$ cat src/rtl/mem_pkg.sv
// Shared widths, control-bit positions, FSM states and byte-enable constants
// for the memory-access stage.
package mem_pkg;

  localparam int CTRL_W = 7;
  localparam int WBC_W  = 5;
  localparam int WBD_W  = 69;
  localparam int MD_W   = 69;
  localparam int FWD_W  = 38;

  // MEM_CTRL = {memRead, memWrite, regWrite, memToReg, isDMByte, isDMHalf, isLOADS}
  localparam int C_MEMREAD  = 6;
  localparam int C_MEMWRITE = 5;
  localparam int C_REGWRITE = 4;
  localparam int C_MEMTOREG = 3;
  localparam int C_ISBYTE   = 2;
  localparam int C_ISHALF   = 1;
  localparam int C_ISLOADS  = 0;

  typedef enum logic {IDLE, WAIT} state_e;

  typedef enum logic [1:0] {SZ_WORD, SZ_HALF, SZ_BYTE} size_e;

  localparam logic [3:0] BE_NONE    = 4'b0000;
  localparam logic [3:0] BE_BYTE0   = 4'b0001;
  localparam logic [3:0] BE_HALF_LO = 4'b0011;
  localparam logic [3:0] BE_HALF_HI = 4'b1100;
  localparam logic [3:0] BE_WORD    = 4'b1111;

  // Byte wins over half if both flags are set.
  function automatic size_e ctrl_size(input logic [CTRL_W-1:0] ctrl);
    if (ctrl[C_ISBYTE])      return SZ_BYTE;
    else if (ctrl[C_ISHALF]) return SZ_HALF;
    else                     return SZ_WORD;
  endfunction

endpackage

$ cat src/rtl/mem_lsu_if.sv
// Ready-handshake data-memory port between the MEM stage (master) and data memory.
interface mem_lsu_if;
  logic        dm_req;
  logic        dm_we;
  logic [31:0] dm_addr;
  logic [3:0]  dm_be;
  logic [31:0] dm_wdata;
  logic [31:0] dm_rdata;
  logic        dm_ready;

  modport master (
    output dm_req, dm_we, dm_addr, dm_be, dm_wdata,
    input  dm_rdata, dm_ready
  );

  modport slave (
    input  dm_req, dm_we, dm_addr, dm_be, dm_wdata,
    output dm_rdata, dm_ready
  );
endinterface

$ cat src/rtl/dm_lane_gen.sv
// Byte-lane enables, replicated write data and alignment check for one access.
module dm_lane_gen
  import mem_pkg::*;
(
  input  size_e       size_i,
  input  logic [1:0]  addr_lo_i,
  input  logic [31:0] store_data_i,
  output logic [3:0]  be_o,
  output logic [31:0] wdata_o,
  output logic        misalign_o
);

  always_comb begin
    be_o       = BE_WORD;
    wdata_o    = store_data_i;
    misalign_o = 1'b0;
    case (size_i)
      SZ_BYTE: begin
        be_o    = BE_BYTE0 << addr_lo_i;
        wdata_o = {4{store_data_i[7:0]}};
      end
      SZ_HALF: begin
        be_o       = addr_lo_i[1] ? BE_HALF_HI : BE_HALF_LO;
        wdata_o    = {2{store_data_i[15:0]}};
        misalign_o = addr_lo_i[0];
      end
      default: begin
        misalign_o = |addr_lo_i;
      end
    endcase
  end

endmodule

$ cat src/rtl/mem_lsu.sv
// MEM stage: issues the data-memory request, waits with a bounded timeout,
// and registers the MEM/WB payload.
module mem_lsu
  import mem_pkg::*;
#(
  parameter int TIMEOUT_CYCLES = 255
) (
  input  logic              clk,
  input  logic              rst,
  input  logic              in_valid,
  input  logic [CTRL_W-1:0] MEM_CTRL,
  input  logic [MD_W-1:0]   MEM_DATA,
  input  logic              flush,
  output logic              o_stall,
  mem_lsu_if.master         dm,
  output logic [WBC_W-1:0]  WB_CTRL,
  output logic [WBD_W-1:0]  WB_DATA,
  output logic [FWD_W-1:0]  o_MEM_FWD,
  output logic              o_misalign,
  output logic              o_bus_err
);

  localparam logic [7:0] CNT_LAST = 8'(TIMEOUT_CYCLES - 1);

  logic [4:0]  rw_in;
  logic [31:0] ex_in;
  logic [31:0] sd_in;
  assign rw_in = MEM_DATA[68:64];
  assign ex_in = MEM_DATA[63:32];
  assign sd_in = MEM_DATA[31:0];

  state_e      state_q;
  logic [7:0]  cnt_q;
  logic [4:0]  lat_ctrl_q;
  logic [4:0]  lat_rw_q;
  logic [31:0] lat_ex_q;
  logic        lat_rd_q;
  logic        lat_we_q;
  logic [3:0]  lat_be_q;
  logic [31:0] lat_wdata_q;
  logic [WBC_W-1:0] wb_ctrl_q;
  logic [WBD_W-1:0] wb_data_q;
  logic        mis_q;
  logic        berr_q;

  logic [3:0]  be_c;
  logic [31:0] wdata_c;
  logic        mis_c;

  dm_lane_gen u_lane (
    .size_i       (ctrl_size(MEM_CTRL)),
    .addr_lo_i    (ex_in[1:0]),
    .store_data_i (sd_in),
    .be_o         (be_c),
    .wdata_o      (wdata_c),
    .misalign_o   (mis_c)
  );

  logic memop, aligned_op, timeout, req;
  assign memop      = in_valid && (MEM_CTRL[C_MEMREAD] || MEM_CTRL[C_MEMWRITE]);
  assign aligned_op = memop && !mis_c;
  assign timeout    = (state_q == WAIT) && !dm.dm_ready && (cnt_q == CNT_LAST);
  assign req        = !rst && !flush && ((state_q == WAIT) || aligned_op);

  assign o_stall = !rst && !flush &&
                   (((state_q == IDLE) && aligned_op && !dm.dm_ready) ||
                    ((state_q == WAIT) && !dm.dm_ready && !timeout));

  // While waiting, the bus is driven from the latched copy so it cannot move.
  always_comb begin
    dm.dm_req   = req;
    dm.dm_we    = 1'b0;
    dm.dm_addr  = 32'h0;
    dm.dm_be    = BE_NONE;
    dm.dm_wdata = 32'h0;
    if (req) begin
      if (state_q == WAIT) begin
        dm.dm_we    = lat_we_q;
        dm.dm_addr  = {lat_ex_q[31:2], 2'b00};
        dm.dm_be    = lat_be_q;
        dm.dm_wdata = lat_wdata_q;
      end else begin
        dm.dm_we    = MEM_CTRL[C_MEMWRITE];
        dm.dm_addr  = {ex_in[31:2], 2'b00};
        dm.dm_be    = be_c;
        dm.dm_wdata = wdata_c;
      end
    end
  end

  logic [WBC_W-1:0] wb_ctrl_d;
  logic [WBD_W-1:0] wb_data_d;
  always_comb begin
    if (state_q == WAIT) begin
      wb_ctrl_d = lat_ctrl_q;
      wb_data_d = {lat_rw_q, lat_ex_q, lat_rd_q ? dm.dm_rdata : 32'h0};
    end else begin
      wb_ctrl_d = MEM_CTRL[4:0];
      wb_data_d = {rw_in, ex_in, MEM_CTRL[C_MEMREAD] ? dm.dm_rdata : 32'h0};
    end
  end

  always_ff @(posedge clk) begin
    if (rst) begin
      state_q     <= IDLE;
      cnt_q       <= 8'h0;
      lat_ctrl_q  <= 5'h0;
      lat_rw_q    <= 5'h0;
      lat_ex_q    <= 32'h0;
      lat_rd_q    <= 1'b0;
      lat_we_q    <= 1'b0;
      lat_be_q    <= BE_NONE;
      lat_wdata_q <= 32'h0;
      wb_ctrl_q   <= '0;
      wb_data_q   <= '0;
      mis_q       <= 1'b0;
      berr_q      <= 1'b0;
    end else begin
      wb_ctrl_q <= '0;
      wb_data_q <= '0;
      mis_q     <= 1'b0;
      berr_q    <= 1'b0;
      if (flush) begin
        state_q <= IDLE;
        cnt_q   <= 8'h0;
      end else begin
        case (state_q)
          IDLE: begin
            if (in_valid) begin
              if (!memop || (!mis_c && dm.dm_ready)) begin
                wb_ctrl_q <= wb_ctrl_d;
                wb_data_q <= wb_data_d;
              end else if (mis_c) begin
                mis_q <= 1'b1;
              end else begin
                state_q     <= WAIT;
                cnt_q       <= 8'h0;
                lat_ctrl_q  <= MEM_CTRL[4:0];
                lat_rw_q    <= rw_in;
                lat_ex_q    <= ex_in;
                lat_rd_q    <= MEM_CTRL[C_MEMREAD];
                lat_we_q    <= MEM_CTRL[C_MEMWRITE];
                lat_be_q    <= be_c;
                lat_wdata_q <= wdata_c;
              end
            end
          end
          WAIT: begin
            if (dm.dm_ready) begin
              state_q   <= IDLE;
              wb_ctrl_q <= wb_ctrl_d;
              wb_data_q <= wb_data_d;
            end else if (timeout) begin
              state_q <= IDLE;
              cnt_q   <= 8'h0;
              berr_q  <= 1'b1;
            end else begin
              cnt_q <= cnt_q + 8'h1;
            end
          end
          default: state_q <= IDLE;
        endcase
      end
    end
  end

  assign WB_CTRL    = wb_ctrl_q;
  assign WB_DATA    = wb_data_q;
  assign o_misalign = mis_q;
  assign o_bus_err  = berr_q;
  assign o_MEM_FWD  = rst ? '0 : {MEM_CTRL[C_REGWRITE] & in_valid, ex_in, rw_in};

endmodule
$ cat src/flat_wrapper.sv
// flat-port wrapper written by rule: the top's interface ports become plain ports
module mem_lsu_flat import mem_pkg::*;
#(
  parameter int TIMEOUT_CYCLES = 255
)
  (clk, rst, in_valid, MEM_CTRL, MEM_DATA, flush, o_stall, WB_CTRL, WB_DATA, o_MEM_FWD, o_misalign, o_bus_err, dm_dm_req, dm_dm_we, dm_dm_addr, dm_dm_be, dm_dm_wdata, dm_dm_rdata, dm_dm_ready);
  mem_lsu_if dm_i ();
  input  logic clk;
  input  logic rst;
  input  logic in_valid;
  input  logic [CTRL_W-1:0] MEM_CTRL;
  input  logic [MD_W-1:0] MEM_DATA;
  input  logic flush;
  output logic o_stall;
  output logic [WBC_W-1:0] WB_CTRL;
  output logic [WBD_W-1:0] WB_DATA;
  output logic [FWD_W-1:0] o_MEM_FWD;
  output logic o_misalign;
  output logic o_bus_err;
  output wire logic [$bits(dm_i.dm_req)-1:0] dm_dm_req;
  output wire logic [$bits(dm_i.dm_we)-1:0] dm_dm_we;
  output wire logic [$bits(dm_i.dm_addr)-1:0] dm_dm_addr;
  output wire logic [$bits(dm_i.dm_be)-1:0] dm_dm_be;
  output wire logic [$bits(dm_i.dm_wdata)-1:0] dm_dm_wdata;
  input wire logic [$bits(dm_i.dm_rdata)-1:0] dm_dm_rdata;
  input wire logic [$bits(dm_i.dm_ready)-1:0] dm_dm_ready;
  assign dm_dm_req = dm_i.dm_req;
  assign dm_dm_we = dm_i.dm_we;
  assign dm_dm_addr = dm_i.dm_addr;
  assign dm_dm_be = dm_i.dm_be;
  assign dm_dm_wdata = dm_i.dm_wdata;
  assign dm_i.dm_rdata = dm_dm_rdata;
  assign dm_i.dm_ready = dm_dm_ready;
  mem_lsu #(.TIMEOUT_CYCLES(TIMEOUT_CYCLES)) u_core (.clk(clk), .rst(rst), .in_valid(in_valid), .MEM_CTRL(MEM_CTRL), .MEM_DATA(MEM_DATA), .flush(flush), .o_stall(o_stall), .dm(dm_i), .WB_CTRL(WB_CTRL), .WB_DATA(WB_DATA), .o_MEM_FWD(o_MEM_FWD), .o_misalign(o_misalign), .o_bus_err(o_bus_err));
endmodule
$ cat config.mk
export PLATFORM = ihp-sg13g2
export DESIGN_NAME = mem_lsu_flat
export DESIGN_NICKNAME = d
export VERILOG_FILES = /design/src/rtl/mem_pkg.sv /design/src/rtl/mem_lsu_if.sv /design/src/rtl/dm_lane_gen.sv /design/src/rtl/mem_lsu.sv /design/src/flat_wrapper.sv
export SDC_FILE = /design/constraint.sdc
export NUM_CORES = 1
export LEC_CHECK = 0
export BUFFER_PORTS_ARGS = -buffer_cell sg13g2_buf_2
export CAP_MARGIN = 20
export CORE_MARGIN = 25
export CORE_UTILIZATION = 26
export DETAILED_ROUTE_END_ITERATION = 10
export GPL_ROUTABILITY_DRIVEN = 0
export SETUP_SLACK_MARGIN = 0.15
export SYNTH_ARGS = -nofsm -noshare
export SYNTH_HDL_FRONTEND = slang
export SYNTH_SLANG_ARGS = --single-unit
export TNS_END_PERCENT = 10
$ cat constraint.sdc
create_clock -name clk -period 1.5 [get_ports clk]
set_input_delay 0.15 -clock clk [delete_from_list [all_inputs] [get_ports clk]]
set_output_delay 0.15 -clock clk [all_outputs]
set_load 0.01 [all_outputs]
$ cat ihp-sg13g2_excerpts/config.mk
# Excerpt of ihp-sg13g2/config.mk
# The design's config.mk overrides what is set with ?=.
export DONT_USE_CELLS += \
sg13g2_lgcp_1 \
sg13g2_sighold \
sg13g2_slgcp_1 \
sg13g2_dfrbp_2
export CORE_MARGIN ?= 17.5
export PLACE_DENSITY ?= 0.65
export MIN_ROUTING_LAYER    ?= Metal2
export MAX_ROUTING_LAYER    ?= Metal5
$ cat ihp-sg13g2_excerpts/tech.lef
# Excerpt of ihp-sg13g2/lef/sg13g2_tech.lef
LAYER Metal2
  TYPE ROUTING ;
  DIRECTION VERTICAL ;
  PITCH 0.48 ;
  WIDTH 0.20 ;
END Metal2
LAYER Metal3
  TYPE ROUTING ;
  DIRECTION HORIZONTAL ;
  PITCH 0.42 ;
  WIDTH 0.20 ;
END Metal3
LAYER Metal4
  TYPE ROUTING ;
  DIRECTION VERTICAL ;
  PITCH 0.48 ;
  WIDTH 0.20 ;
END Metal4
LAYER Metal5
  TYPE ROUTING ;
  DIRECTION HORIZONTAL ;
  PITCH 0.42 ;
  WIDTH 0.20 ;
END Metal5
# Excerpt of ihp-sg13g2/lef/sg13g2_stdcell.lef
SITE CoreSite
  CLASS CORE ;
  SIZE 0.48 BY 3.78 ;
END CoreSite
$ cat ihp-sg13g2_excerpts/setRC.tcl
# Excerpt of ihp-sg13g2/setRC.tcl
# kohm/um and pF/um, for estimates until the routed wires are extracted.
set_layer_rc -layer Metal2 -resistance 2.53519E-03 -capacitance 1.69121E-04
set_layer_rc -layer Metal3 -resistance 1.54329E-03 -capacitance 1.82832E-04
set_layer_rc -layer Metal4 -resistance 6.31424E-04 -capacitance 1.66454E-04
set_layer_rc -layer Metal5 -resistance 6.84051E-04 -capacitance 8.57431E-05
set_wire_rc -signal -resistance 2.07259E-03 -capacitance 1.73072E-04
set_wire_rc -clock -resistance 2.48603E-03 -capacitance 1.44812E-04
$ cat ihp-sg13g2_excerpts/cells.lib
/* Excerpt of the cell library that the flow read, with its values unchanged. It holds, for a
   selection of cell families, the type with the most instances after synthesis (run 1). It also
   covers part of the worst setup path after synthesis (run 1). Some of that path's arcs have their
   delay table, in full. Of an arc's conditions, only those that set its delay on the path are kept.
   Other cells, attributes and tables are omitted. */
/* ihp-sg13g2/lib/sg13g2_stdcell_typ_1p20V_25C.lib */
library (sg13g2_stdcell_typ_1p20V_25C) {
  delay_model : table_lookup;
  capacitive_load_unit (1,pf);
  leakage_power_unit : "1pW";
  time_unit : "1ns";
  voltage_unit : "1V";
  input_threshold_pct_fall : 50;
  input_threshold_pct_rise : 50;
  nom_temperature : 25;
  nom_voltage : 1.2;
  output_threshold_pct_fall : 50;
  output_threshold_pct_rise : 50;
  slew_lower_threshold_pct_fall : 20;
  slew_lower_threshold_pct_rise : 20;
  slew_upper_threshold_pct_fall : 80;
  slew_upper_threshold_pct_rise : 80;
  operating_conditions (sg13g2_stdcell_typ_1p20V_25C) {
    process : 1;
    temperature : 25;
    voltage : 1.2;
  }
  lu_table_template (TIMING_DELAY_7x7ds1) {
    variable_1 : input_net_transition;
    variable_2 : total_output_net_capacitance;
  }
  cell (sg13g2_a21o_1) {
    area : 12.7008;
    pin (X) {
      direction : "output";
      function : "((A1*A2)+B1)";
      timing () {
        related_pin : "A2";
        timing_sense : positive_unate;
        timing_type : combinational;
        when : "!B1";
        cell_rise (TIMING_DELAY_7x7ds1) {
          index_1 ("0.0186, 0.0966, 0.174, 0.3294, 0.6408, 1.263, 2.5074");
          index_2 ("0.001, 0.0234, 0.039, 0.0648, 0.108, 0.18, 0.3");
          values ( \
            "0.0846909, 0.155278, 0.199183, 0.271057, 0.390935, 0.59023, 0.922085", \
            "0.117911, 0.188922, 0.232824, 0.304773, 0.424575, 0.62442, 0.95584", \
            "0.142171, 0.214277, 0.258252, 0.330322, 0.450171, 0.649512, 0.981379", \
            "0.17877, 0.252846, 0.296815, 0.3688, 0.488619, 0.687889, 1.01985", \
            "0.232075, 0.311295, 0.355585, 0.427341, 0.546953, 0.74658, 1.07855", \
            "0.304253, 0.394796, 0.439326, 0.510855, 0.629981, 0.829792, 1.16153", \
            "0.400099, 0.509819, 0.556676, 0.629451, 0.749362, 0.949057, 1.28164" \
          );
        }
      }
    }
    pin (A1) {
      direction : "input";
      capacitance : 0.00271758;
      rise_capacitance : 0.00270998;
      fall_capacitance : 0.00272519;
    }
    pin (A2) {
      direction : "input";
      capacitance : 0.00280734;
      rise_capacitance : 0.00285139;
      fall_capacitance : 0.00276328;
    }
    pin (B1) {
      direction : "input";
      capacitance : 0.00263163;
      rise_capacitance : 0.00269596;
      fall_capacitance : 0.00256731;
    }
  }
  cell (sg13g2_a21oi_1) {
    area : 9.072;
    cell_leakage_power : 114.477;
    pin (Y) {
      direction : "output";
      function : "!((A1*A2)+B1)";
    }
    pin (A1) {
      direction : "input";
      capacitance : 0.00301392;
      rise_capacitance : 0.00298592;
      fall_capacitance : 0.00304192;
    }
    pin (A2) {
      direction : "input";
      capacitance : 0.00304949;
      rise_capacitance : 0.00309582;
      fall_capacitance : 0.00300316;
    }
    pin (B1) {
      direction : "input";
      capacitance : 0.00287829;
      rise_capacitance : 0.0029488;
      fall_capacitance : 0.00280779;
    }
  }
  cell (sg13g2_and2_1) {
    area : 9.072;
    cell_leakage_power : 137.61;
    pin (X) {
      direction : "output";
      function : "(A*B)";
    }
    pin (A) {
      direction : "input";
      capacitance : 0.00254256;
      rise_capacitance : 0.00254437;
      fall_capacitance : 0.00254074;
    }
    pin (B) {
      direction : "input";
      capacitance : 0.00253612;
      rise_capacitance : 0.0025895;
      fall_capacitance : 0.00248274;
    }
  }
  cell (sg13g2_buf_8) {
    area : 23.5872;
    pin (X) {
      direction : "output";
      function : "A";
      timing () {
        related_pin : "A";
        timing_sense : positive_unate;
        timing_type : combinational;
        cell_rise (TIMING_DELAY_7x7ds1) {
          index_1 ("0.0186, 0.0966, 0.174, 0.3294, 0.6408, 1.263, 2.5074");
          index_2 ("0.001, 0.1872, 0.312, 0.5184, 0.864, 1.44, 2.4");
          values ( \
            "0.0558704, 0.128711, 0.172578, 0.244419, 0.365035, 0.565099, 0.898737", \
            "0.0936785, 0.167695, 0.211413, 0.283443, 0.403843, 0.604508, 0.938082", \
            "0.118276, 0.194256, 0.23788, 0.309986, 0.430223, 0.630608, 0.964049", \
            "0.153844, 0.234287, 0.277558, 0.348997, 0.468887, 0.668695, 1.00243", \
            "0.202884, 0.292883, 0.335451, 0.406911, 0.526009, 0.725633, 1.05896", \
            "0.269509, 0.377137, 0.419155, 0.489546, 0.608051, 0.806617, 1.13888", \
            "0.359444, 0.487487, 0.536873, 0.606497, 0.725066, 0.923544, 1.25452" \
          );
        }
      }
    }
    pin (A) {
      direction : "input";
      capacitance : 0.00856578;
      rise_capacitance : 0.00870885;
      fall_capacitance : 0.00842272;
    }
  }
  cell (sg13g2_dfrbpq_1) {
    area : 48.9888;
    cell_leakage_power : 510.516;
    pin (Q) {
      direction : "output";
      function : "IQ";
    }
    pin (CLK) {
      direction : "input";
      capacitance : 0.00276968;
      rise_capacitance : 0.00296935;
      fall_capacitance : 0.00253673;
    }
    pin (D) {
      direction : "input";
      capacitance : 0.00141962;
      rise_capacitance : 0.00140953;
      fall_capacitance : 0.00142972;
    }
    pin (RESET_B) {
      direction : "input";
      capacitance : 0.00508666;
      rise_capacitance : 0.00509659;
      fall_capacitance : 0.00507838;
    }
    ff (IQ,IQN) {
      clear : "RESET_B'";
      clocked_on : "CLK";
      next_state : "D";
    }
  }
  cell (sg13g2_nand2_1) {
    area : 7.2576;
    cell_leakage_power : 81.2456;
    pin (Y) {
      direction : "output";
      function : "!(A*B)";
    }
    pin (A) {
      direction : "input";
      capacitance : 0.00288593;
      rise_capacitance : 0.00292764;
      fall_capacitance : 0.00284422;
    }
    pin (B) {
      direction : "input";
      capacitance : 0.00297812;
      rise_capacitance : 0.00309603;
      fall_capacitance : 0.0028602;
    }
  }
  cell (sg13g2_nand2b_1) {
    area : 9.072;
    pin (Y) {
      direction : "output";
      function : "!(!A_N*B)";
      timing () {
        related_pin : "A_N";
        timing_sense : positive_unate;
        timing_type : combinational;
        cell_fall (TIMING_DELAY_7x7ds1) {
          index_1 ("0.0186, 0.0966, 0.174, 0.3294, 0.6408, 1.263, 2.5074");
          index_2 ("0.001, 0.0234, 0.039, 0.0648, 0.108, 0.18, 0.3");
          values ( \
            "0.0626503, 0.158686, 0.222765, 0.32854, 0.505194, 0.799829, 1.29049", \
            "0.0948581, 0.191487, 0.25572, 0.361616, 0.538731, 0.83314, 1.32399", \
            "0.11484, 0.211766, 0.276001, 0.381948, 0.558875, 0.853438, 1.34449", \
            "0.142651, 0.240671, 0.305152, 0.411212, 0.588038, 0.882696, 1.37386", \
            "0.179495, 0.280579, 0.34457, 0.450354, 0.627321, 0.922105, 1.41301", \
            "0.224471, 0.333789, 0.397423, 0.502937, 0.67897, 0.973889, 1.46451", \
            "0.27708, 0.403655, 0.467955, 0.573956, 0.750569, 1.04411, 1.53455" \
          );
        }
      }
    }
    pin (A_N) {
      direction : "input";
      capacitance : 0.00224218;
      rise_capacitance : 0.0022721;
      fall_capacitance : 0.00221226;
    }
    pin (B) {
      direction : "input";
      capacitance : 0.00302537;
      rise_capacitance : 0.00314371;
      fall_capacitance : 0.00290704;
    }
  }
  cell (sg13g2_nor2_1) {
    area : 7.2576;
    cell_leakage_power : 82.9235;
    pin (Y) {
      direction : "output";
      function : "!(A+B)";
    }
    pin (A) {
      direction : "input";
      capacitance : 0.00304068;
      rise_capacitance : 0.00301218;
      fall_capacitance : 0.00306918;
    }
    pin (B) {
      direction : "input";
      capacitance : 0.00291906;
      rise_capacitance : 0.00299277;
      fall_capacitance : 0.00284534;
    }
  }
}
**Word level (Yosys, flattened, before mapping)**

Cells that the tools add are included.
Widths: inputs -> output; s select.

- $add $sub $neg: 1
- Eq/ne operators: 7
- Shift-type cells: 1
- Multiplexer cells: 41
- Bitwise operators: 6
- Reductions and logical operators: 27

Operators with widths:

| kind | count |
|---|---|
| $mux 69 | 4 |
| $mux 32 | 6 |
| $pmux 69 s2 | 1 |
| $pmux 32 s2 | 1 |
| $mux 8 | 5 |
| $mux 38 | 1 |
| $mux 5 | 4 |
| $pmux 8 s2 | 1 |
| $mux 4 | 3 |
| $logic_and 1x1->1 | 11 |
| $mux 1 | 10 |
| $pmux 5 s2 | 1 |
| $add 8x1->8 const B | 1 |
| $eq 8x8->1 const B | 1 |
| $ne 2x2->1 const B | 4 |
| $pmux 4 s2 | 1 |
| $logic_not 1->1 | 6 |
| $not 1->1 | 5 |
| $reduce_and 5->1 | 1 |
| $reduce_or 5->1 | 1 |
| $logic_or 1x1->1 | 4 |
| $pmux 1 s2 | 2 |
| $reduce_and 4->1 | 1 |
| $reduce_or 2->1 | 2 |
| other kinds (6) | 6 |

- Register bits: 165
- Input port bits: 113
- Output and inout bits: 185
- Word-level logic and storage cells: 96

**Depth between registers and ports, before layout**

Gate-level depths: netlist (run 1).

- Depth in word-level cells: 10
- Depth in mapped cells: 10
- Gate-level depth less buffers: 5

**Modules after synthesis**

A second synthesis (run 1) with hierarchy kept.

- Cell total of the unflattened synthesis: 1013
- Area total of the unflattened synthesis: 16041.7 µm²

Modules (own cells, without submodules):

| module | times used | cells each | area each (µm²) | seq. area each (µm²) |
|---|---|---|---|---|
| mem_lsu | 1 | 927 | 15027.5 | 8083.2 |
| dm_lane_gen | 1 | 86 | 1014.2 | 0.0 |

**Least setup slack after synthesis (run 1)**

OpenSTA, ideal clock, no wires.

- Path kind: input port to output port
- Start point: in MEM_CTRL[1]
- End point: out dm_dm_wdata[10]
- Arrival: 1.008 ns
- Data required time: 1.350 ns
- Slack: 0.342 ns
- Stages: 10
- Path buffers: 5
- Cells stage by stage: buf_8 nand2b_2 a21o_1 buf_8 a21oi_2 nand2b_1 buf_8 buf_16 buf_16 nor2_1

- Word-level cells in the longest chain between the ends: 9
- Elaborated cells on any way between the ends: 12
- Classes of those cells: 2 x eq/ne; 6 x mux; 4 x reduce/logical

Ends and longest elaborated chain:

| item | line | text |
|---|---|---|
| start, declared | flat_wrapper.sv:11 | `input logic [CTRL_W-1:0] MEM_CTRL;` |
| $mux 1 (*) | mem_pkg.sv:33 | `else if (ctrl[C_ISHALF]) return SZ_HALF;` |
| $mux 2 (*) | mem_pkg.sv:32 | `if (ctrl[C_ISBYTE]) return SZ_BYTE;` |
| $eq 2x1->1 or $eq 2x2->1 (tied branches) | dm_lane_gen.sv:17 | `case (size_i)` |
| $pmux 1 s2 | dm_lane_gen.sv:17 |  |
| $logic_not 1->1 | mem_lsu.sv:61 | `assign aligned_op = memop && !mis_c;` |
| $logic_and 1x1->1 | mem_lsu.sv:61 |  |
| $logic_or 1x1->1 | mem_lsu.sv:63 | `assign req = !rst && !flush && ((state_q == WAIT) \|\| aligned_op);` |
| $logic_and 1x1->1 | mem_lsu.sv:63 |  |
| $mux 32 (*) | mem_lsu.sv:76 | `if (req) begin` |
| end, declared | flat_wrapper.sv:24 | `output wire logic [$bits(dm_i.dm_wdata)-1:0] dm_dm_wdata;` |

Mark *: on every way between the ends. The rest lies on a longest branch, timed or not.

**Worst setup path in the final report (run 1)**

- Start point: reg u_core.cnt_q[6]
- End point: reg u_core.cnt_q[7]

- Word-level cells in the longest chain between the ends: 5
- Elaborated cells on any way between the ends: 6
- Classes of those cells: 1 x add/sub; 1 x eq/ne; 3 x mux; 1 x reduce/logical

Ends and longest elaborated chain:

| item | line | text |
|---|---|---|
| start, declared | mem_lsu.sv:33 | `logic [7:0] cnt_q;` |
| start signal, assigned | mem_lsu.sv:158 | `cnt_q <= cnt_q + 8'h1;` |
| branches (longest 2 deep; another with $add 8x1->8) | - |  |
| $mux 8 (*) | mem_lsu.sv:153 | `end else if (timeout) begin` |
| $mux 8 (*) | mem_lsu.sv:149 | `if (dm.dm_ready) begin` |
| $pmux 8 s2 (*) | mem_lsu.sv:127 | `case (state_q)` |

Every way passes the cells marked *. The select of a mux whose other input is x is not followed.
A chain may end at the register's enable or synchronous reset.

**Cells and area after synthesis (run 1), for the excerpt's cell types**

Cells by type:

| cell type | count | area of all instances (µm²) |
|---|---|---|
| dfrbpq_1 | 165 | 8083.2 |
| nand2_1 | 148 | 1074.1 |
| a21oi_1 | 136 | 1233.8 |
| nor2_1 | 112 | 812.9 |
| and2_1 | 78 | 707.6 |
| a21o_1 | 41 | 520.7 |
| nand2b_1 | 31 | 281.2 |
| buf_8 | 12 | 283.0 |
| types not in the excerpt (24) | 277 | 2796.0 |
| all cells | 1000 | 15792.5 |

**Cell delays on the worst setup path before layout (run 1)**

OpenSTA, ideal clock, no wires.

- Path kind: input port to output port
- Input arrival: 0.1500 ns

Arcs:

| cell type | arc | transitions | input transition (ns) | output load (pF) | arc delay (ns) |
|---|---|---|---|---|---|
| buf_8 | A->X | rise->rise | 0.0000 | 0.0098 | 0.0503 |
| nand2b_2 | A_N->Y | rise->rise | 0.0177 | 0.0060 | 0.0748 |
| a21o_1 | A2->X | rise->rise | 0.0302 | 0.0087 | 0.1140 |
| buf_8 | A->X | rise->rise | 0.0505 | 0.0266 | 0.0814 |
| a21oi_2 | A2->Y | rise->fall | 0.0282 | 0.0138 | 0.0716 |
| nand2b_1 | A_N->Y | fall->fall | 0.0631 | 0.0084 | 0.1130 |
| buf_8 | A->X | fall->fall | 0.0647 | 0.0504 | 0.1026 |
| buf_16 | A->X | fall->fall | 0.0356 | 0.0565 | 0.0811 |
| buf_16 | A->X | fall->fall | 0.0270 | 0.0335 | 0.0729 |
| nor2_1 | A->Y | fall->rise | 0.0225 | 0.0100 | 0.0959 |

- Arrival: 1.0076 ns
- Data required time: 1.3500 ns
- Slack: 0.3424 ns

==> results of run 1 <==
## per-stage QoR
step	total power [µW]	area [µm²]	instances
2_1_floorplan	6580	17000	1165
3_3_place_gp	6910	19800	1509
3_5_place_dp	6920	19800	1509
4_1_cts	11800	23800	1685
5_1_grt	12200	24600	1692
6_report	11800	24600	1692
## state kept, by name, summed over array words and instances (netlist names), 4 cells and up
| register | flops |
|---|---|
| u_core.WB_CTRL | 5 |
| u_core.WB_DATA | 69 |
| u_core.cnt_q | 8 |
| u_core.lat_be_q | 4 |
| u_core.lat_ctrl_q | 5 |
| u_core.lat_ex_q | 32 |
| u_core.lat_rw_q | 5 |
| u_core.lat_wdata_q | 32 |
## cell usage after synthesis (all sizes together)
cell    number  share of area
or2          1        0.00057
a21oi      138          0.080
and2        78          0.045
or3          1        0.00080
mux2        18          0.021
inv         16         0.0056
nor2       113          0.052
tielo        1        0.00046
a221oi       1        0.00092
and3         5         0.0040
a22oi        1        0.00069
nor3        27          0.016
nor2b       94          0.054
nand2b      32          0.019
nand4        3         0.0021
nand2      148          0.068
dfrbpq     165           0.51
buf         84          0.066
nand3        3         0.0017
nor4         1         0.0014
o21ai       28          0.016
tiehi        1        0.00046
a21o        41          0.033
## power breakdown
group	total, µW	internal, µW	switching (µW)
combinational	1050	542	513
sequential	6100	6070	26.4
clock	4650	3170	1480
total	11800	9780	2010
## critical path: cells and delay by family (launching register included)
| family | cells | cell delay (ps) |
|---|---|---|
| flops | 1 | 190 |
| buf+inv | 11 | 770 |
| compound gates | 1 | 140 |
| simple gates | 4 | 380 |
## what timing repair did
item,CTS,global route
gates resized for setup,126,119
hold buffers,82,0
setup buffers,40,7
endpoints found under the hold margin,119,0
pin swaps,10,65
endpoints found under the setup margin,69,104
## logic make-up (layout without fill, tap and decap cells)
| logic type | count (synthesis) | after routing | synth area share |
|---|---|---|---|
| and+or+nand+nor | 506 | 506 | 0.264 |
| AOI/OAI and AO/OA | 209 | 209 | 0.131 |
| DFF | 165 | 165 | 0.512 |
| buffers and inverters | 100 | 627 | 0.0717 |
| muxes | 18 | 18 | 0.0207 |
| other | 2 | 167 | 0.000919 |
## metal layers
| layer | GRT usage | up-vias |
|---|---|---|
| Metal5 | 0 | - |
| Metal4 | 0.00106 | 0 |
| Metal3 | 0.103 | 175 |
| Metal2 | 0.180 | 4018 |
| Metal1 | - | 4583 |
## final cells by class
cell class | instances | area, µm² | share of cell area
sequential | 165 | 8090 | 0.328
multi-input combinational | 733 | 7010 | 0.285
timing repair buffer | 557 | 6700 | 0.272
clock buffer | 49 | 1500 | 0.0610
tie | 167 | 1210 | 0.0492
inverter | 16 | 102 | 0.00412
clock inverter | 5 | 27.2 | 0.00110
## final timing paths
kind,end,depth (start not counted)
worst min-delay path,u_core.lat_ctrl_q[2],3
worst max-delay path,u_core.cnt_q[7],16
worst max register to register,u_core.cnt_q[7],16
worst min register to register,u_core.lat_ctrl_q[0],2
==> flow_summary.toml, run 1 <==
[worst_setup_path]
cp_slowest_stage_delay_ps = 190
cp_max_fo = 2
r2r_slack_ps = -90
startpoint = "u_core.cnt_q[6]"
critPathCaptureType = "flop"
cp.required_ps = 1760
cp_cell_sequence = "nand4_1, buf_1, buf_1, buf_1, buf_1, buf_1, buf_2, buf_2, buf_1, buf_1, buf_1, buf_2, o21ai_1, nand2_1, nor3_2, nor2_1"
startpoint_type = "flop"
path_common_cell = "buf_1"
arrival_ps = 1850
timing.rr.start = "u_core.cnt_q[6]"
crit_path_top_delay_cell = "dfrbpq_2"
crit_type = "reg2reg"

[floorplanning]
rows = 64
core_area_um2 = 59500
fp.dieArea_um2 = 87900
pin_count = 298
chipWidth_um = 296
initial_core_util = 0.266
tapCellCount = 0
die_y_um = 296

[layout]
num-nets-final = 1802
layout_commonest_cell = "buf_2"
finish.utilization = 0.415
drive_gt1_frac = 0.319
syn2layout_area_growth_pct = 56.1
num_antenna_cells = 0
layout_common_cells = "buf_2 (315), tiehi (165), dfrbpq_1 (160)"
fillerInstances = 3647

[drt]
top_layer_used = "Metal4"
dr_wl_metal3_mm = 19.5
vias = 8776
drt-total-wl_mm = 47.8
drt_iter0_drc = 512
drc = 0
viasPerCell = 5.19
wl_metal4_mm = 1.03
wl_metal2_mm = 27.2
ant_nets = 0
routedWlPerCell_um = 28.2
firstDrtPassIters = 4

[clocking]
h-tree-depth = 5
cts_max_path_buffers = 3
cts_tree = "done"
cts.sinks = 165
clk_pin_slew_ps = 30
cts_buffers = 49
root_buffer = "buf_8"
clk_latency_ps = 380

[timing]
tns_ps = -122
grt_setup_unrepaired = "yes"
fin_ws_ps = -89.1
min_period_ps = 1590
finalCritPeriodShare = 1.06
max_slew_margin = 0.887
timing.hold.ws_ps = 48.5
fin_worst_skew_ps = 9.27
worstMarginPinSlew_ps = 284
finalHoldViolations = 0
setup_viol = 3
timing.fmax_ghz = 0.629
final_max_slew_viol_count = 0
drv_fanout = 1

[yosys]
yosysSeqAreaShare = 0.512
yosys_warnings = 1
syn_inst = 1000
syn_area_um2 = 15800
ys_types = 32
synth_seq_cells = 165
avgSynthCellArea_um2 = 15.8

[run]
maxCapViolCount = 0

[run_status]
status = "finished, violations left"
violations = "max-fanout violations, negative setup slack"

[worst_hold_path]
hold_path.startpoint = "MEM_CTRL[2]"
holdCritPathClass = "in2reg"

[placed_design]
port-buffer-count = 295
pre_cts_slack_ps = 97.1
hpwl_mm = 36.6

[power]
vdd_ir_drop_max_uv = 6980
leakagePower_uw = 2.37
power.density_nw_per_um2 = 479

[global_route]
grt_overflow = 0
grt_pass1_wl_mm = 68.8
grt_util_all_layers = 0.0690
grt_antenna_before_repair = 0
grt_pass1_vias = 8838
grt_max_degree = 17
(Power assumes the default switching activity.)
==> run 2, diff against run 1 <==
==> constraint.sdc (replaced) <==
create_clock -name clk -period 1.91 [get_ports clk]
set_input_delay 0.191 -clock clk [delete_from_list [all_inputs] [get_ports clk]]
set_output_delay 0.191 -clock clk [all_outputs]
set_load 0.01 [all_outputs]
==> flow_summary.toml, run 2 (synthesis results as in run 1) <==
[timing]
timing.fmax_ghz = 0.610
fin_worst_skew_ps = 6.61
min_period_ps = 1640
grt_setup_unrepaired = "yes"
final_max_slew_viol_count = 0
timing.hold.ws_ps = 24.2
drv_fanout = 1
worstMarginPinSlew_ps = 356
finalHoldViolations = 0
tns_ps = 0
setup_viol = 0
finalCritPeriodShare = 0.859
max_slew_margin = 0.858

[clocking]
cts_setup_buffers = 0
cts.sinks = 165
cts_max_path_buffers = 3
cts_tree = "done"
clk_pin_slew_ps = 30
root_buffer = "buf_8"
clk_latency_ps = 370
cts_buffers = 49
h-tree-depth = 5

[run]
maxCapViolCount = 0

[power]
power.density_nw_per_um2 = 413
vdd_ir_drop_max_uv = 12700
swShare = 0.170
p_comb_frac = 0.075
p_sw_uw = 1550
seqPwrFrac = 0.524
clkPwrFrac = 0.401
intPower_uw = 7580
leakagePower_uw = 2.46
total_power_uw = 9130

[floorplanning]
pin_count = 298
rows = 64
die_y_um = 296
fp.dieArea_um2 = 87900
initial_core_util = 0.266
chipWidth_um = 296
core_area_um2 = 59500
tapCellCount = 0

[run_status]
status = "finished, violations left"
violations = "max-fanout violations"

[layout]
finish.utilization = 0.372
layout_commonest_cell = "buf_2"
final_cell_area_um2 = 22100
num-nets-final = 1720
syn2layout_area_growth_pct = 40.1
largest_reg_flops = 69
drive_gt1_frac = 0.231
num_antenna_cells = 0
layout_common_cells = "buf_2 (309), tiehi (165), dfrbpq_1 (164)"

[drt]
ant_nets = 0
drt-total-wl_mm = 44.5
vias = 8294
wl_metal4_um = 639
dr_wl_metal3_mm = 18.8
firstDrtPassIters = 5
viasPerCell = 5.15
drt_iter0_drc = 347
routedWlPerCell_um = 27.7
top_layer_used = "Metal5"
wl_metal2_mm = 25.1
drc = 0

[worst_hold_path]
hold_depth = 3
holdCritPathClass = "in2reg"
hold_end = "u_core.lat_ex_q[28]"
hold_path.startpoint = "MEM_DATA[60]"

[worst_setup_path]
timing.rr.start = "u_core.state_q"
reg2reg_depth = 6
cp_slowest_stage_delay_ps = 220
arrival_ps = 1450
crit_type = "reg2out"
cp_cell_sequence = "buf_1, buf_1, buf_1, nand2_1, a21oi_1, buf_2"
cp_max_fo = 8
path_delay_family = "buffers and inverters"
r2r_slack_ps = 520
cp.required_ps = 1720
startpoint_type = "flop"
reg2reg_to = "u_core.lat_ex_q[14]"
critPathCaptureType = "output port"
crit_path_top_delay_cell = "dfrbpq_2"
path_common_cell = "buf_1"
critical_path_buf_inv_count = 4

[global_route]
grt_max_degree = 17
grt_overflow = 0
grt_pass1_wl_mm = 64.9
grt_antenna_before_repair = 0
grt_util_all_layers = 0.0649
grt_pass1_vias = 8423

[placed_design]
port-buffer-count = 295
placed_area_um2 = 19500
hpwl_mm = 36.1
## run 2: repair_timing
item / 4_1_cts / 5_1_grt
hold endpoints to repair: 70 / 0
hold buffers: 62 / 0
setup endpoints to repair: 26 / 55
gates resized for setup: 4 / 9
## run 2: worst reg2reg max path, stage delays in order, from the launching register on
cell and delay [ps]:
dfrbpq_2 220, nor3_2 130, nand3_1 340, buf_1 240, buf_1 180, nand2_1 70, a21oi_1 80
## run 2: layer usage
layer	vias up	global-route usage
Metal5	-	0
Metal4	2	0.000433
Metal3	104	0.100
Metal2	3766	0.165
Metal1	4422	-
## run 2: worst max path at each step
stage          cells past startpoint               to      startpoint  slack [ps]
3_3_place_gp                       9  dm_dm_wdata[25]     MEM_CTRL[1]         240
4_1_cts                            8      dm_dm_be[3]  u_core.state_q         130
5_1_grt                            6  dm_dm_wdata[26]  u_core.state_q         120
3_5_place_dp                       9  dm_dm_wdata[25]    MEM_DATA[32]         190
6_report                           6  dm_dm_wdata[26]  u_core.state_q         270
2_1_floorplan                     10  dm_dm_wdata[10]     MEM_CTRL[1]         670
## run 2: through the flow
stage	setup WS [ps]	instances
2_1_floorplan	670	1165
3_3_place_gp	240	1494
3_5_place_dp	193	1494
4_1_cts	131	1610
5_1_grt	121	1610
6_report	270	1610
## run 2: layout make-up
cell class / count / area (µm²)
Clock inverter: 5 / 27.2
Timing Repair Buffer: 475 / 4630
Multi-Input combinational cell: 733 / 6570
Fill cell: 3820 / 37300
Inverter: 16 / 88.9
Sequential cell: 165 / 8080
Clock buffer: 49 / 1500
Tie cell: 167 / 1210
## run 2: power groups by stage
stage / Sequential, µW / Combinational (µW) / Clock, µW
floorplan: 4820 / 341 / 0
global placement: 4820 / 598 / 0
detailed placement: 4820 / 601 / 0
CTS: 4780 / 684 / 3740
global route: 4780 / 759 / 3900
finish: 4780 / 684 / 3660
==> run 3, diff against run 2 <==
--- a/config.mk
+++ b/config.mk
@@ -11,6 +11,7 @@
 export CORE_UTILIZATION = 26
 export DETAILED_ROUTE_END_ITERATION = 10
 export GPL_ROUTABILITY_DRIVEN = 0
+export PLACE_DENSITY = 0.53
 export SETUP_SLACK_MARGIN = 0.15
 export SYNTH_ARGS = -nofsm -noshare
 export SYNTH_HDL_FRONTEND = slang
==> flow_summary.toml, run 3 (synthesis results as in run 1) <==
[worst_setup_path]
crit_type = "reg2out"
r2r_slack_ps = 480
reg2reg_to = "u_core.WB_DATA[9]"
cp-endpoint = "dm_dm_wdata[20]"
cp.required_ps = 1720
startpoint = "u_core.state_q"
arrival_ps = 1470
critPathCaptureType = "output port"
startpoint_type = "flop"
reg2reg_depth = 8
timing.rr.start = "u_core.state_q"
cp_max_fo = 8

[clocking]
cts_buffers = 49
cts.sinks = 165
clk_latency_ps = 380
h-tree-depth = 5
cts_max_path_buffers = 3
clk_pin_slew_ps = 30
root_buffer = "buf_8"
cts_tree = "done"

[timing]
final_max_slew_viol_count = 0
grt_setup_unrepaired = "yes"
max_slew_margin = 0.883
finalCritPeriodShare = 0.871
fin_worst_skew_ps = 7.95
fin_ws_ps = 245
worstMarginPinSlew_ps = 295
finalHoldViolations = 0
min_period_ps = 1660
timing.fmax_ghz = 0.601
tns_ps = 0
drv_fanout = 1
setup_viol = 0

[floorplanning]
core_area_um2 = 59500
rows = 64
die_y_um = 296
pin_count = 298
tapCellCount = 0
chipWidth_um = 296
fp.dieArea_um2 = 87900
initial_core_util = 0.266

[placed_design]
hpwl_mm = 36.0
pre_cts_slack_ps = 233
port-buffer-count = 295

[power]
power.density_nw_per_um2 = 411
seqPwrFrac = 0.522
swShare = 0.171
intPower_uw = 7590
leakagePower_uw = 2.45
p_sw_uw = 1570
vdd_ir_drop_max_uv = 4140
p_comb_frac = 0.076
clkPwrFrac = 0.402
total_power_uw = 9160

[drt]
viasPerCell = 5.09
vias = 8248
drt_iter0_drc = 414
drt-total-wl_mm = 44.8
firstDrtPassIters = 4
drc = 0
routedWlPerCell_um = 27.7
ant_nets = 0

[global_route]
grt_pass1_vias = 8445
grt_max_degree = 17
grt_antenna_before_repair = 0
grt_util_all_layers = 0.0652
grt_overflow = 0
grt_pass1_wl_mm = 64.2

[layout]
multi_input_area_um2 = 6560
num-nets-final = 1731
drive_gt1_frac = 0.230
syn2layout_area_growth_pct = 41.1
fillerInstances = 3823
layout_commonest_cell = "buf_2"
num_antenna_cells = 0
largest_reg_flops = 69
layout_common_cells = "buf_2 (312), dfrbpq_1 (165), tiehi (165)"
final-seq-area_um2 = 8080

[run_status]
violations = "max-fanout violations"
status = "finished, violations left"

[run]
maxCapViolCount = 0

[worst_hold_path]
holdCritPathClass = "in2reg"
## run 3: cell types whose count changed in the layout (fill, tap and decap cells not counted), sizes merged
cell and delta:
dlygate4sd3 +12, buf -1
## run 3: cell type report
class | count | area share
Clock inverter | 5 | 0.00122
Inverter | 16 | 0.00399
Tie cell | 167 | 0.0544
Timing Repair Buffer | 486 | 0.216
Clock buffer | 49 | 0.0675
Sequential cell | 165 | 0.363
Multi-Input combinational cell | 733 | 0.294
## run 3: worst min path at each step
| stage | start | end | slack [ps] | cells after the start |
|---|---|---|---|---|
| 2_1_floorplan | u_core.lat_ctrl_q[0] | u_core.lat_ctrl_q[0] | 280 | 2 |
| 3_3_place_gp | u_core.lat_rw_q[2] | u_core.lat_rw_q[2] | 280 | 2 |
| 3_5_place_dp | u_core.lat_ctrl_q[2] | u_core.lat_ctrl_q[2] | 290 | 2 |
| 4_1_cts | MEM_DATA[44] | u_core.lat_ex_q[12] | 0.2 | 3 |
| 5_1_grt | MEM_DATA[61] | u_core.WB_DATA[61] | 8 | 2 |
| 6_report | MEM_DATA[61] | u_core.lat_ex_q[29] | 30 | 3 |
## run 3: stage by stage
stage          cell area (µm²)  std cells  hold WS, ps  utilization
6_report                 22300       1621         27.9        0.375
5_1_grt                  22300       1621         8.11        0.375
4_1_cts                  22300       1621        0.160        0.374
3_5_place_dp             19500       1493          289        0.328
3_3_place_gp             19500       1493          285        0.328
2_1_floorplan            17000       1165          277            -
## run 3: critical path, stage by stage (launching register included)
cell and delay, ps:
dfrbpq_1 240, buf_4 160, buf_4 130, buf_2 120
buf_2 140, nand2b_1 80, o21ai_1 70, nor2_1 60
buf_2 90
## run 3: timing repair
action | 4_1_cts | 5_1_grt
setup buffers | 0 | 0
hold buffers | 74 | 0
endpoints found under the hold margin | 99 | 0
resized for setup | 2 | 11
endpoints found under the setup margin | 24 | 47
## run 3: power groups by stage
stage | registers (µW) | logic (µW) | clock network [µW]
3_5_place_dp | 4820 | 599 | 0
2_1_floorplan | 4820 | 341 | 0
3_3_place_gp | 4820 | 599 | 0
6_report | 4780 | 694 | 3680
4_1_cts | 4780 | 697 | 3770
5_1_grt | 4780 | 767 | 3940
## run 3: routing by layer
metal,track usage,routed length (µm),vias up
Metal1,-,-,4430
Metal2,0.162,25000,3735
Metal3,0.104,19200,83
Metal4,0.000433,595,0
Metal5,0,0,-
